$ cat src/rtl/dma_m1_if.sv
// dma_m1_if: m1 port bundle between the word-copy DMA master and the
// system bus arbiter.
//   m1_un_sign_o   - load sign mode (always unsigned for this master)
//   m1_byte_mask_o - byte lanes of the access (none when idle)
//   m1_re_o/we_o   - read / write request, never both at once
//   m1_addr_o      - word-aligned access address
//   m1_wdata_o     - write data
//   m1_rdata       - read data, valid the cycle after a granted read
//   m1_gnt         - arbiter serves m1 this cycle
interface dma_m1_if;
   logic        m1_un_sign_o;
   logic [3:0]  m1_byte_mask_o;
   logic        m1_re_o;
   logic        m1_we_o;
   logic [31:0] m1_addr_o;
   logic [31:0] m1_wdata_o;
   logic [31:0] m1_rdata;
   logic        m1_gnt;

   modport master (
      output m1_un_sign_o, m1_byte_mask_o, m1_re_o, m1_we_o, m1_addr_o, m1_wdata_o,
      input  m1_rdata, m1_gnt
   );

   modport slave (
      input  m1_un_sign_o, m1_byte_mask_o, m1_re_o, m1_we_o, m1_addr_o, m1_wdata_o,
      output m1_rdata, m1_gnt
   );
endinterface

$ cat src/rtl/dma_m1.sv
// dma_m1: word-copy bus master on system-bus port m1.
// Copies len 32-bit words from src_addr to dst_addr, one read then one
// write per word, stalling on m1_gnt while the core owns the bus.
// Ports:
//   clk, rst            - clock, asynchronous active-high reset
//   start, abort        - start request (IDLE only), cancel transfer
//   src_addr, dst_addr  - byte addresses, low two bits dropped
//   len                 - word count (0 completes immediately)
//   busy_o, done_o      - not-idle flag, one-cycle completion pulse
//   m1                  - bus master port (dma_m1_if.master)
// Optional build macro DMA_FILL_EN adds fill_mode/fill_data: a latched
// fill_mode skips the reads and writes fill_data to every word at dst.
`ifndef UNSIGNED
`define UNSIGNED 1'b1
`endif
`ifndef SL_NONE
`define SL_NONE 4'b0000
`endif

module dma_m1 #(
   parameter int         LEN_W          = 16,
   parameter logic [3:0] BYTE_MASK_WORD = 4'b1111
)(
   input  logic             clk,
   input  logic             rst,
   input  logic             start,
   input  logic             abort,
   input  logic [31:0]      src_addr,
   input  logic [31:0]      dst_addr,
   input  logic [LEN_W-1:0] len,
`ifdef DMA_FILL_EN
   input  logic             fill_mode,
   input  logic [31:0]      fill_data,
`endif
   output logic             busy_o,
   output logic             done_o,
   dma_m1_if.master         m1
);

   typedef enum logic [2:0] {S_IDLE, S_RD_REQ, S_RD_WAIT, S_WR_REQ, S_DONE} state_t;

   state_t           r_state, w_next;
   logic [31:0]      r_src, r_dst, r_data;
   logic [LEN_W-1:0] r_count;
   logic             r_fill;
   logic             w_fill_in;
   logic [31:0]      w_fill_data;
   logic             w_re, w_we;
   logic             w_unused;

`ifdef DMA_FILL_EN
   assign w_fill_in   = fill_mode;
   assign w_fill_data = fill_data;
`else
   assign w_fill_in   = 1'b0;
   assign w_fill_data = '0;
`endif

   // address bits [1:0] are dropped on latch
   assign w_unused = ^{src_addr[1:0], dst_addr[1:0]};

   always_ff @(posedge clk or posedge rst) begin
      if (rst) begin
         r_state <= S_IDLE;
         r_src   <= '0;
         r_dst   <= '0;
         r_data  <= '0;
         r_count <= '0;
         r_fill  <= 1'b0;
      end else begin
         r_state <= w_next;
         case (r_state)
            S_IDLE: if (start && len != '0) begin
               r_src   <= {src_addr[31:2], 2'b00};
               r_dst   <= {dst_addr[31:2], 2'b00};
               r_count <= len;
               r_fill  <= w_fill_in;
               if (w_fill_in) r_data <= w_fill_data;
            end
            S_RD_WAIT: r_data <= m1.m1_rdata;
            S_WR_REQ: if (m1.m1_gnt) begin
               // 32-bit adds wrap naturally past 0xFFFF_FFFC
               r_src   <= r_src + 32'd4;
               r_dst   <= r_dst + 32'd4;
               r_count <= r_count - LEN_W'(1);
            end
            default: ;
         endcase
      end
   end

   always_comb begin
      w_next = r_state;
      case (r_state)
         S_IDLE:    if (start) w_next = (len == '0) ? S_DONE :
                                        (w_fill_in ? S_WR_REQ : S_RD_REQ);
         S_RD_REQ:  if (m1.m1_gnt) w_next = S_RD_WAIT;
         S_RD_WAIT: w_next = S_WR_REQ;
         S_WR_REQ:  if (m1.m1_gnt) w_next = (r_count == LEN_W'(1)) ? S_DONE :
                                             (r_fill ? S_WR_REQ : S_RD_REQ);
         S_DONE:    w_next = S_IDLE;
         default:   w_next = S_IDLE;
      endcase
      // abort overrides every transition once a transfer is under way
      if (abort && r_state != S_IDLE) w_next = S_IDLE;
   end

   assign w_re = (r_state == S_RD_REQ);
   assign w_we = (r_state == S_WR_REQ);

   assign busy_o = (r_state != S_IDLE);
   // an abort landing in DONE suppresses the pulse
   assign done_o = (r_state == S_DONE) && !abort;

   assign m1.m1_un_sign_o   = `UNSIGNED;
   assign m1.m1_byte_mask_o = (w_re || w_we) ? BYTE_MASK_WORD : `SL_NONE;
   assign m1.m1_re_o        = w_re;
   assign m1.m1_we_o        = w_we;
   assign m1.m1_addr_o      = w_re ? r_src : (w_we ? r_dst : 32'd0);
   assign m1.m1_wdata_o     = w_we ? r_data : 32'd0;

endmodule

$ cat src/flat_wrapper.sv
// flat-port wrapper written by rule: the top's interface ports become plain ports
module dma_m1_flat 
#(
   parameter int         LEN_W          = 16,
   parameter logic [3:0] BYTE_MASK_WORD = 4'b1111
)
  (clk, rst, start, abort, src_addr, dst_addr, len, busy_o, done_o, m1_m1_un_sign_o, m1_m1_byte_mask_o, m1_m1_re_o, m1_m1_we_o, m1_m1_addr_o, m1_m1_wdata_o, m1_m1_rdata, m1_m1_gnt);
  dma_m1_if m1_i ();
  input  logic clk;
  input  logic rst;
  input  logic start;
  input  logic abort;
  input  logic [31:0] src_addr;
  input  logic [31:0] dst_addr;
  input  logic [LEN_W-1:0] len;
  output logic busy_o;
  output logic done_o;
  output wire logic [$bits(m1_i.m1_un_sign_o)-1:0] m1_m1_un_sign_o;
  output wire logic [$bits(m1_i.m1_byte_mask_o)-1:0] m1_m1_byte_mask_o;
  output wire logic [$bits(m1_i.m1_re_o)-1:0] m1_m1_re_o;
  output wire logic [$bits(m1_i.m1_we_o)-1:0] m1_m1_we_o;
  output wire logic [$bits(m1_i.m1_addr_o)-1:0] m1_m1_addr_o;
  output wire logic [$bits(m1_i.m1_wdata_o)-1:0] m1_m1_wdata_o;
  input wire logic [$bits(m1_i.m1_rdata)-1:0] m1_m1_rdata;
  input wire logic [$bits(m1_i.m1_gnt)-1:0] m1_m1_gnt;
  assign m1_m1_un_sign_o = m1_i.m1_un_sign_o;
  assign m1_m1_byte_mask_o = m1_i.m1_byte_mask_o;
  assign m1_m1_re_o = m1_i.m1_re_o;
  assign m1_m1_we_o = m1_i.m1_we_o;
  assign m1_m1_addr_o = m1_i.m1_addr_o;
  assign m1_m1_wdata_o = m1_i.m1_wdata_o;
  assign m1_i.m1_rdata = m1_m1_rdata;
  assign m1_i.m1_gnt = m1_m1_gnt;
  dma_m1 #(.LEN_W(LEN_W), .BYTE_MASK_WORD(BYTE_MASK_WORD)) u_core (.clk(clk), .rst(rst), .start(start), .abort(abort), .src_addr(src_addr), .dst_addr(dst_addr), .len(len), .busy_o(busy_o), .done_o(done_o), .m1(m1_i));
endmodule
$ cat config.mk
export PLATFORM = asap7
export DESIGN_NAME = dma_m1_flat
export DESIGN_NICKNAME = d
export VERILOG_FILES = /design/src/rtl/dma_m1_if.sv /design/src/rtl/dma_m1.sv /design/src/flat_wrapper.sv
export SDC_FILE = /design/constraint.sdc
export NUM_CORES = 1
export LEC_CHECK = 0
export ABC_AREA = 1
export BUFFER_PORTS_ARGS = -buffer_cell BUFx3_ASAP7_75t_R
export CAP_MARGIN = 20
export CORE_UTILIZATION = 55
export CORNER = TC
export CTS_CLUSTER_SIZE = 12
export DETAILED_ROUTE_END_ITERATION = 16
export PLACE_DENSITY = 0.8
export SLEW_MARGIN = 20
export SYNTH_ARGS = -nofsm -noshare
export SYNTH_HDL_FRONTEND = slang
export SYNTH_SLANG_ARGS = --single-unit
$ cat constraint.sdc
# times in ps, capacitances in fF
create_clock -name clk -period 460 [get_ports clk]
set_clock_uncertainty 15 [all_clocks]
set_input_delay 46 -clock clk [delete_from_list [all_inputs] [get_ports clk]]
set_output_delay 46 -clock clk [all_outputs]
set_load 0.5 [all_outputs]
==> results of run 1 <==
-- Yosys cell counts (all sizes together) (3+ instances only) --
cell | count | area [µm²]
NOR2 | 205 | 17.99
AND3 | 11 | 0.9623
XOR2 | 27 | 4.330
NAND3 | 10 | 1.604
AOI22 | 3 | 0.4374
AO32 | 25 | 2.916
BUF | 57 | 4.272
OAI21 | 80 | 9.331
DFFASRHQN | 111 | 42.08
INV | 105 | 4.622
NOR3 | 5 | 0.8019
NAND2 | 226 | 19.83
AO21 | 77 | 6.736
AO31 | 3 | 0.6998
OA21 | 26 | 2.654
AND2 | 41 | 3.587
OR2 | 8 | 0.6998
AND4 | 4 | 0.4082
AOI21 | 56 | 6.532
-- flip-flops by register name (all words and copies together), names as in the netlist --
| register | flops |
|---|---|
| u_core.r_count | 16 |
| u_core.r_src | 30 |
| u_core.r_state | 3 |
| u_core.r_data | 32 |
| u_core.r_dst | 30 |
-- layout by cell type (no fill, tap or decap), types with 11 or more instances in the layout --
master         n
AO21x1        77
AND2x2        41
NOR2x1       204
DFFASRHQNx1  111
BUFx3        191
XOR2x2        27
AND3x1        11
INVx1        100
AOI21x1       56
OAI21x1       80
AO32x1        25
TIEHIx1      112
NAND2x1      225
OA21x2        26
BUFx2        157
-- per-layer routing --
| layer | share of wire [%] | wire length (µm) |
|---|---|---|
| M7 | 0 | 0 |
| M6 | 0 | 0 |
| M5 | 4.6 | 148 |
| M4 | 12 | 383 |
| M3 | 51 | 1632 |
| M2 | 32 | 1039 |
-- worst max path at each step --
stage                                  from           endpoint  slack [ps]  cells after the start
final                     u_core.r_state[2]   m1_m1_addr_o[25]          11                      7
after detailed placement  u_core.r_state[2]   u_core.r_dst[29]          83                      9
after global routing      u_core.r_state[0]   m1_m1_addr_o[27]           4                      5
after CTS                 u_core.r_state[2]  m1_m1_wdata_o[21]         0.7                      7
after floorplan                         rst  u_core.r_count[0]         103                      1
after global placement    u_core.r_state[2]   u_core.r_dst[29]          84                      9
-- cell type report --
cell class	instances	area share [%]
tap	112	1.944
multi-input combinational	815	47.94
sequential	111	25.05
clock buffer	9	0.5468
clock inverter	7	0.9114
timing repair buffer	357	17.85
inverter	105	2.786
tie	114	2.968
-- power breakdown --
| part | switching (mW) | leakage [nW] | internal (mW) |
|---|---|---|---|
| clock network | 0.121 | 2.41 | 0.0500 |
| logic | 0.660 | 98.5 | 0.524 |
| registers | 0.180 | 19.2 | 0.479 |
| total | 0.961 | 120 | 1.05 |
-- through the flow --
| stage | total power, mW | area, µm² |
|---|---|---|
| 2_1_floorplan | 1.579 | 136.3 |
| 3_3_place_gp | 1.780 | 153.6 |
| 3_5_place_dp | 1.795 | 153.6 |
| 4_1_cts | 1.994 | 166.9 |
| 5_1_grt | 2.091 | 168.0 |
| 6_report | 2.014 | 168.0 |
-- critical path, stage by stage (launching register included) --
cell,delay [ps]
DFFASRHQNx1,78
INVx1,35
NOR2x2,23
NAND2x2,19
BUFx10,39
NOR2x1,41
AO21x1,31
BUFx3,18
-- cells by family after synthesis --
logic type	after synthesis	share of synthesized area, %
buf+inv	162	6.767
simple gates	513	35.13
other cells	2	0.06656
xor+xnor	27	3.295
compound gates	274	22.73
flops	111	32.01
-- what timing repair did --
action	in CTS	in global routing
gates resized for setup	0	4
endpoints found under the hold margin	137	9
hold buffers	148	9
setup endpoints to repair	0	63
setup buffers	0	2
==> flow_metrics.env, run 1 <==
export IMPL_final_nets=1630
export IMPL_syn_inst=1089
export IMPL_routed_wl_um=3203
export IMPL_antenna_left=0
export IMPL_numCtsBuffers=9
export IMPL_port_buffers=182
export IMPL_critPathMaxFanout=62
export IMPL_outcome="finished clean"
export IMPL_synthesis_area_um2=131.4
export IMPL_cp_arrival_ps=388
export IMPL_core_um2=232.7
export IMPL_cts_buffer_depth=2
export IMPL_setup_viol=0
export IMPL_grt_total_usage_pct=12.54
export IMPL_ir_drop_mv=4.453
export IMPL_holdPathStages=5
export IMPL_hpwl_um=2279
export IMPL_start_util_pct=56.49
export IMPL_final_setup_tns_ps=0
export IMPL_yosysUniqueCellTypes=31
export IMPL_finalCriticalPeriod_ps=448.5
export IMPL_fillers=1262
export IMPL_max_cap_violations=0
export IMPL_grt_max_degree=82
export IMPL_hold_end="u_core.r_dst[2]"
export IMPL_htreeDepth=3
export IMPL_drive_gt1_share_pct=32.08
export IMPL_antenna_cells=0
export IMPL_ys_seq_area_share_pct=32.01
export IMPL_use_m4_pct=2.472
export IMPL_clkSinkCount=111
export IMPL_ff2ff_path_depth=7
export IMPL_start_kind="flop"
export IMPL_hold_path_class="input pin to flop"
export IMPL_whs_ps=0.8997
export IMPL_wire_per_inst_um=1.965
export IMPL_worstMarginPinSlew_ps=206.3
export IMPL_end_kind="output pin"
export IMPL_postLayoutCoreUtil_pct=72.19
export IMPL_critical_path_class="flop to output pin"
export IMPL_drc=0
export IMPL_hold_start="dst_addr[2]"
export IMPL_via_per_inst=6.749
export IMPL_m3_usage_pct=26.61
export IMPL_grt_pass1_vias=10430
export IMPL_firstDrtPassIters=4
export IMPL_fin_ws_ps=11.49
export IMPL_r2r_slack_ps=61
export IMPL_async_reset_ff_share_pct=100.0
export IMPL_syn_mean_instance_area_um2=0.1207
export IMPL_clk_latency_ps=75
export IMPL_synthFlopType="DFFASRHQNx1"
export IMPL_die_y_um=17.46
export IMPL_finalHoldViolations=0
export IMPL_reg2reg_to="u_core.r_dst[15]"
export IMPL_grt_util_m2_pct=28.12
export IMPL_grt_busiest_layer="M2"
export IMPL_timing_rr_start="u_core.r_state[0]"
export IMPL_synth_seq_cells=111
export IMPL_p_per_area_nw_per_um2=11990
export IMPL_dr_total_vias=11000
export IMPL_path_clk_slew_ps=40
export IMPL_ctsRootBufferMaster="BUFx4"
export IMPL_multi_input_area_um2=80.53
export IMPL_cts_tree="done"
export IMPL_syn_to_final_growth_pct=27.80
export IMPL_grt_pass1_wl_um=4976
export IMPL_die_width_um=17.46
export IMPL_std_cell_rows=56
export IMPL_required_ps=399
export IMPL_io_pin_count=190
export IMPL_fmax_ghz=2.230
export IMPL_die_area_um2=304.8
export IMPL_dp_cells=1454
export IMPL_finalCritPeriodShare_pct=97.50
export IMPL_cellLeakagePower_nw=120.1
export IMPL_gp_congestion=0.6053
export IMPL_dp_slack_ps=82.74
export IMPL_drt_initial_drc_count=257
export IMPL_fin_cells=1630
export IMPL_seqCellArea_um2=42.08
export IMPL_overflow=0
export IMPL_rsz0062_at_grt="no"
export IMPL_max_slew_margin_pct=35.53
export IMPL_yosysWarnings=1
export IMPL_drv_slew=0
No activity file was read; power rests on OpenSTA's default activity.
==> run 2: changes to the inputs <==
- ABC_AREA: 1 -> unset
- PLACE_DENSITY: 0.8 -> 0.82
==> run 2 against run 1 <==
  * Global-route usage is 0.10 points lower
  * Largest power group unchanged
  * Routed wire length is 17% lower
  * Highest routed layer unchanged
  * Clock-buffer cell count is 3 higher
  * Die area is 16% lower
  * Power is 20% lower
  * Fmax is 1.1% lower
  * Final cell count is 18% lower
  * Largest cell class unchanged
  * Register-to-register slack worse by 8 ps
  * Non-clock buffer count is 27 higher
  * Via count is 12% lower
  * Setup slack worse by 5.0 ps
  * Combinational power is 36% lower
==> flow_metrics.env, run 2 <==
export IMPL_gp_congestion=0.5906
export IMPL_cts_setup_buffers=0
export IMPL_port_buffers=182
export IMPL_cts_resized=0
export IMPL_ff2ff_path_depth=7
export IMPL_yosysUniqueCellTypes=27
export IMPL_synthTopCellsByCount="DFFASRHQNx1, OA21x2, BUFx2"
export IMPL_grt_pass1_wl_um=4296
export IMPL_design_area_um2=143.2
export IMPL_cellLeakagePower_nw=110.3
export IMPL_die_width_um=16.01
export IMPL_path_delay_family="buffers and inverters"
export IMPL_ctsRootBufferMaster="BUFx4"
export IMPL_place_area_um2=127.5
export IMPL_power_mw=1.609
export IMPL_postLayoutCoreUtil_pct=74.34
export IMPL_drc=0
export IMPL_max_slew_margin_pct=31.44
export IMPL_drive_gt1_share_pct=46.23
export IMPL_synthesis_area_um2=108.0
export IMPL_final_cell_mix="BUFx2, BUFx3, TIEHIx1"
export IMPL_reg2reg_to="u_core.r_src[28]"
export IMPL_worstMarginPinSlew_ps=219.4
export IMPL_largest_register_ff_count=32
export IMPL_cts_buffer_depth=2
export IMPL_syn_to_final_growth_pct=32.56
export IMPL_wire_per_inst_um=1.983
export IMPL_fillers=954
export IMPL_clk_latency_ps=68
export IMPL_layout_commonest_cell="BUFx2"
export IMPL_ir_drop_mv=3.387
export IMPL_clkSinkCount=111
export IMPL_slowest_stage="DFFASRHQNx1"
export IMPL_regMostFlops="u_core.r_data"
export IMPL_yosysMostFrequentCell="DFFASRHQNx1"
export IMPL_cp_cell_sequence="INVx1 -> OR3x1 -> INVx4 -> BUFx10 -> BUFx3"
export IMPL_biggestRegsByFlops="u_core.r_data: 32 flops, u_core.r_dst: 30 flops, u_core.r_src: 30 flops"
export IMPL_die_y_um=16.01
export IMPL_grt_total_usage_pct=12.44
export IMPL_outcome="finished clean"
export IMPL_critPathMaxStageDelay_ps=85
export IMPL_yosysWarnings=1
export IMPL_routed_wl_um=2647
export IMPL_numCtsBuffers=9
export IMPL_final_setup_tns_ps=0
export IMPL_finalCriticalPeriod_ps=453.5
export IMPL_antenna_left=0
export IMPL_syn_inst=800
export IMPL_timing_rr_start="u_core.r_state[2]"
export IMPL_critPathMaxFanout=66
export IMPL_hpwl_um=1664
export IMPL_rsz0062_at_grt="no"
export IMPL_r2r_slack_ps=53
export IMPL_synthTopCellsByArea="DFFASRHQNx1, OA21x2, NAND2x1, AOI22x1, BUFx2"
export IMPL_start_kind="flop"
export IMPL_fmax_ghz=2.205
export IMPL_synth_area_leader_cell="DFFASRHQNx1"
export IMPL_async_reset_ff_share_pct=100.0
export IMPL_drt_initial_drc_count=265
export IMPL_final_nets=1345
export IMPL_cp_arrival_ps=392
export IMPL_synthFlopType="DFFASRHQNx1"
export IMPL_setup_viol=0
export IMPL_via_per_inst=7.252
export IMPL_crit_buf_inv=4
export IMPL_grt_max_degree=100
export IMPL_fin_cells=1335
export IMPL_std_cell_rows=51
export IMPL_end_kind="output pin"
export IMPL_hold_path_class="input pin to asynchronous set/reset pin"
export IMPL_path_clk_slew_ps=33
export IMPL_htreeDepth=3
export IMPL_ys_seq_area_share_pct=38.96
export IMPL_max_cap_violations=0
export IMPL_grt_pass1_vias=8805
export IMPL_required_ps=399
export IMPL_p_per_area_nw_per_um2=11240
export IMPL_drv_slew=0
export IMPL_firstDrtPassIters=4
export IMPL_dp_cells=1129
export IMPL_synth_seq_cells=111
export IMPL_syn_mean_instance_area_um2=0.1350
export IMPL_antenna_cells=0
export IMPL_dr_total_vias=9681
export IMPL_synth_top_cell_area_share_pct=38.96
export IMPL_core_um2=192.6
export IMPL_start_util_pct=56.08
export IMPL_finalCritPeriodShare_pct=98.58
export IMPL_critical_path_class="flop to output pin"
export IMPL_die_area_um2=256.4
export IMPL_io_pin_count=190
export IMPL_overflow=0
export IMPL_cts_tree="done"
export IMPL_finalHoldViolations=0
[run 2: changes by cell type in the layout (fill, tap and decap cells not counted), moves of 37 or more]
cell / delta
AOI22x1: +37
INVx1: -55
OA21x2: +65
OR3x1: +43
AOI21x1: -43
NOR2x1: -169
NAND2x1: -153
[run 2: worst max-delay path by stage]
stage,depth (start not counted),end,from
after floorplan,8,u_core.r_dst[27],u_core.r_dst[2]
after global placement,6,u_core.r_dst[27],u_core.r_dst[2]
after detailed placement,6,u_core.r_dst[27],u_core.r_dst[2]
after CTS,5,m1_m1_wdata_o[17],u_core.r_state[2]
after global routing,5,m1_m1_wdata_o[9],u_core.r_state[2]
final,5,m1_m1_we_o,u_core.r_state[2]
[run 2: cells by family (layout without fill, tap and decap cells)]
logic type,count (synthesis),after routing,share of synthesized area [%]
buf+inv,126,447,7.358
flops,111,111,38.96
compound gates,313,313,32.75
other cells,2,114,0.08100
simple gates,248,248,20.85
[run 2: stage by stage]
stage	setup slack, ps	hold slack, ps
after floorplan	92.66	37.30
after global routing	10.02	2.560
after detailed placement	64.07	45.41
after CTS	35.62	0.02075
after global placement	64.42	45.13
final	6.518	3.633
[run 2: area by class of cell]
type	instances	area (µm²)	area share (%)
repair buffers	384	31.29	21.86
tie cells	114	4.986	3.483
clock buffers	12	1.502	1.049
multi-input cells	561	57.90	40.44
inverters	47	2.129	1.487
well taps	102	2.974	2.078
clock inverters	4	0.3062	0.2139
flip-flops and latches	111	42.08	29.39
[run 2: where the power goes]
part / total, mW / internal, mW / switching, mW / leakage (nW)
Sequential: 0.688 / 0.498 / 0.191 / 20.6
Clock: 0.162 / 0.0648 / 0.0972 / 2.26
Combinational: 0.758 / 0.416 / 0.342 / 87.4
[run 2: worst register-to-register path, delay by kind of cell (launching register included)]
| family | cells | stage delay (ps) |
|---|---|---|
| AO/OA/AOI/OAI | 2 | 40 |
| buffers and inverters | 3 | 104 |
| flip-flops | 1 | 87 |
| AND/OR/NAND/NOR | 2 | 143 |
[run 2: layer usage]
metal / part of all wire (%) / wire (µm) / track usage, %
M3: 50 / 1312 / 24.84
M6: 0 / 0 / 0
M2: 33 / 871 / 28.63
M5: 3.8 / 100 / 3.485
M7: 0 / 0 / 0
M4: 14 / 361 / 3.962
[run 2: timing repair]
item	in CTS	in global routing
hold buffers	189	1
hold endpoints to repair	157	1
endpoints found under the setup margin	0	0
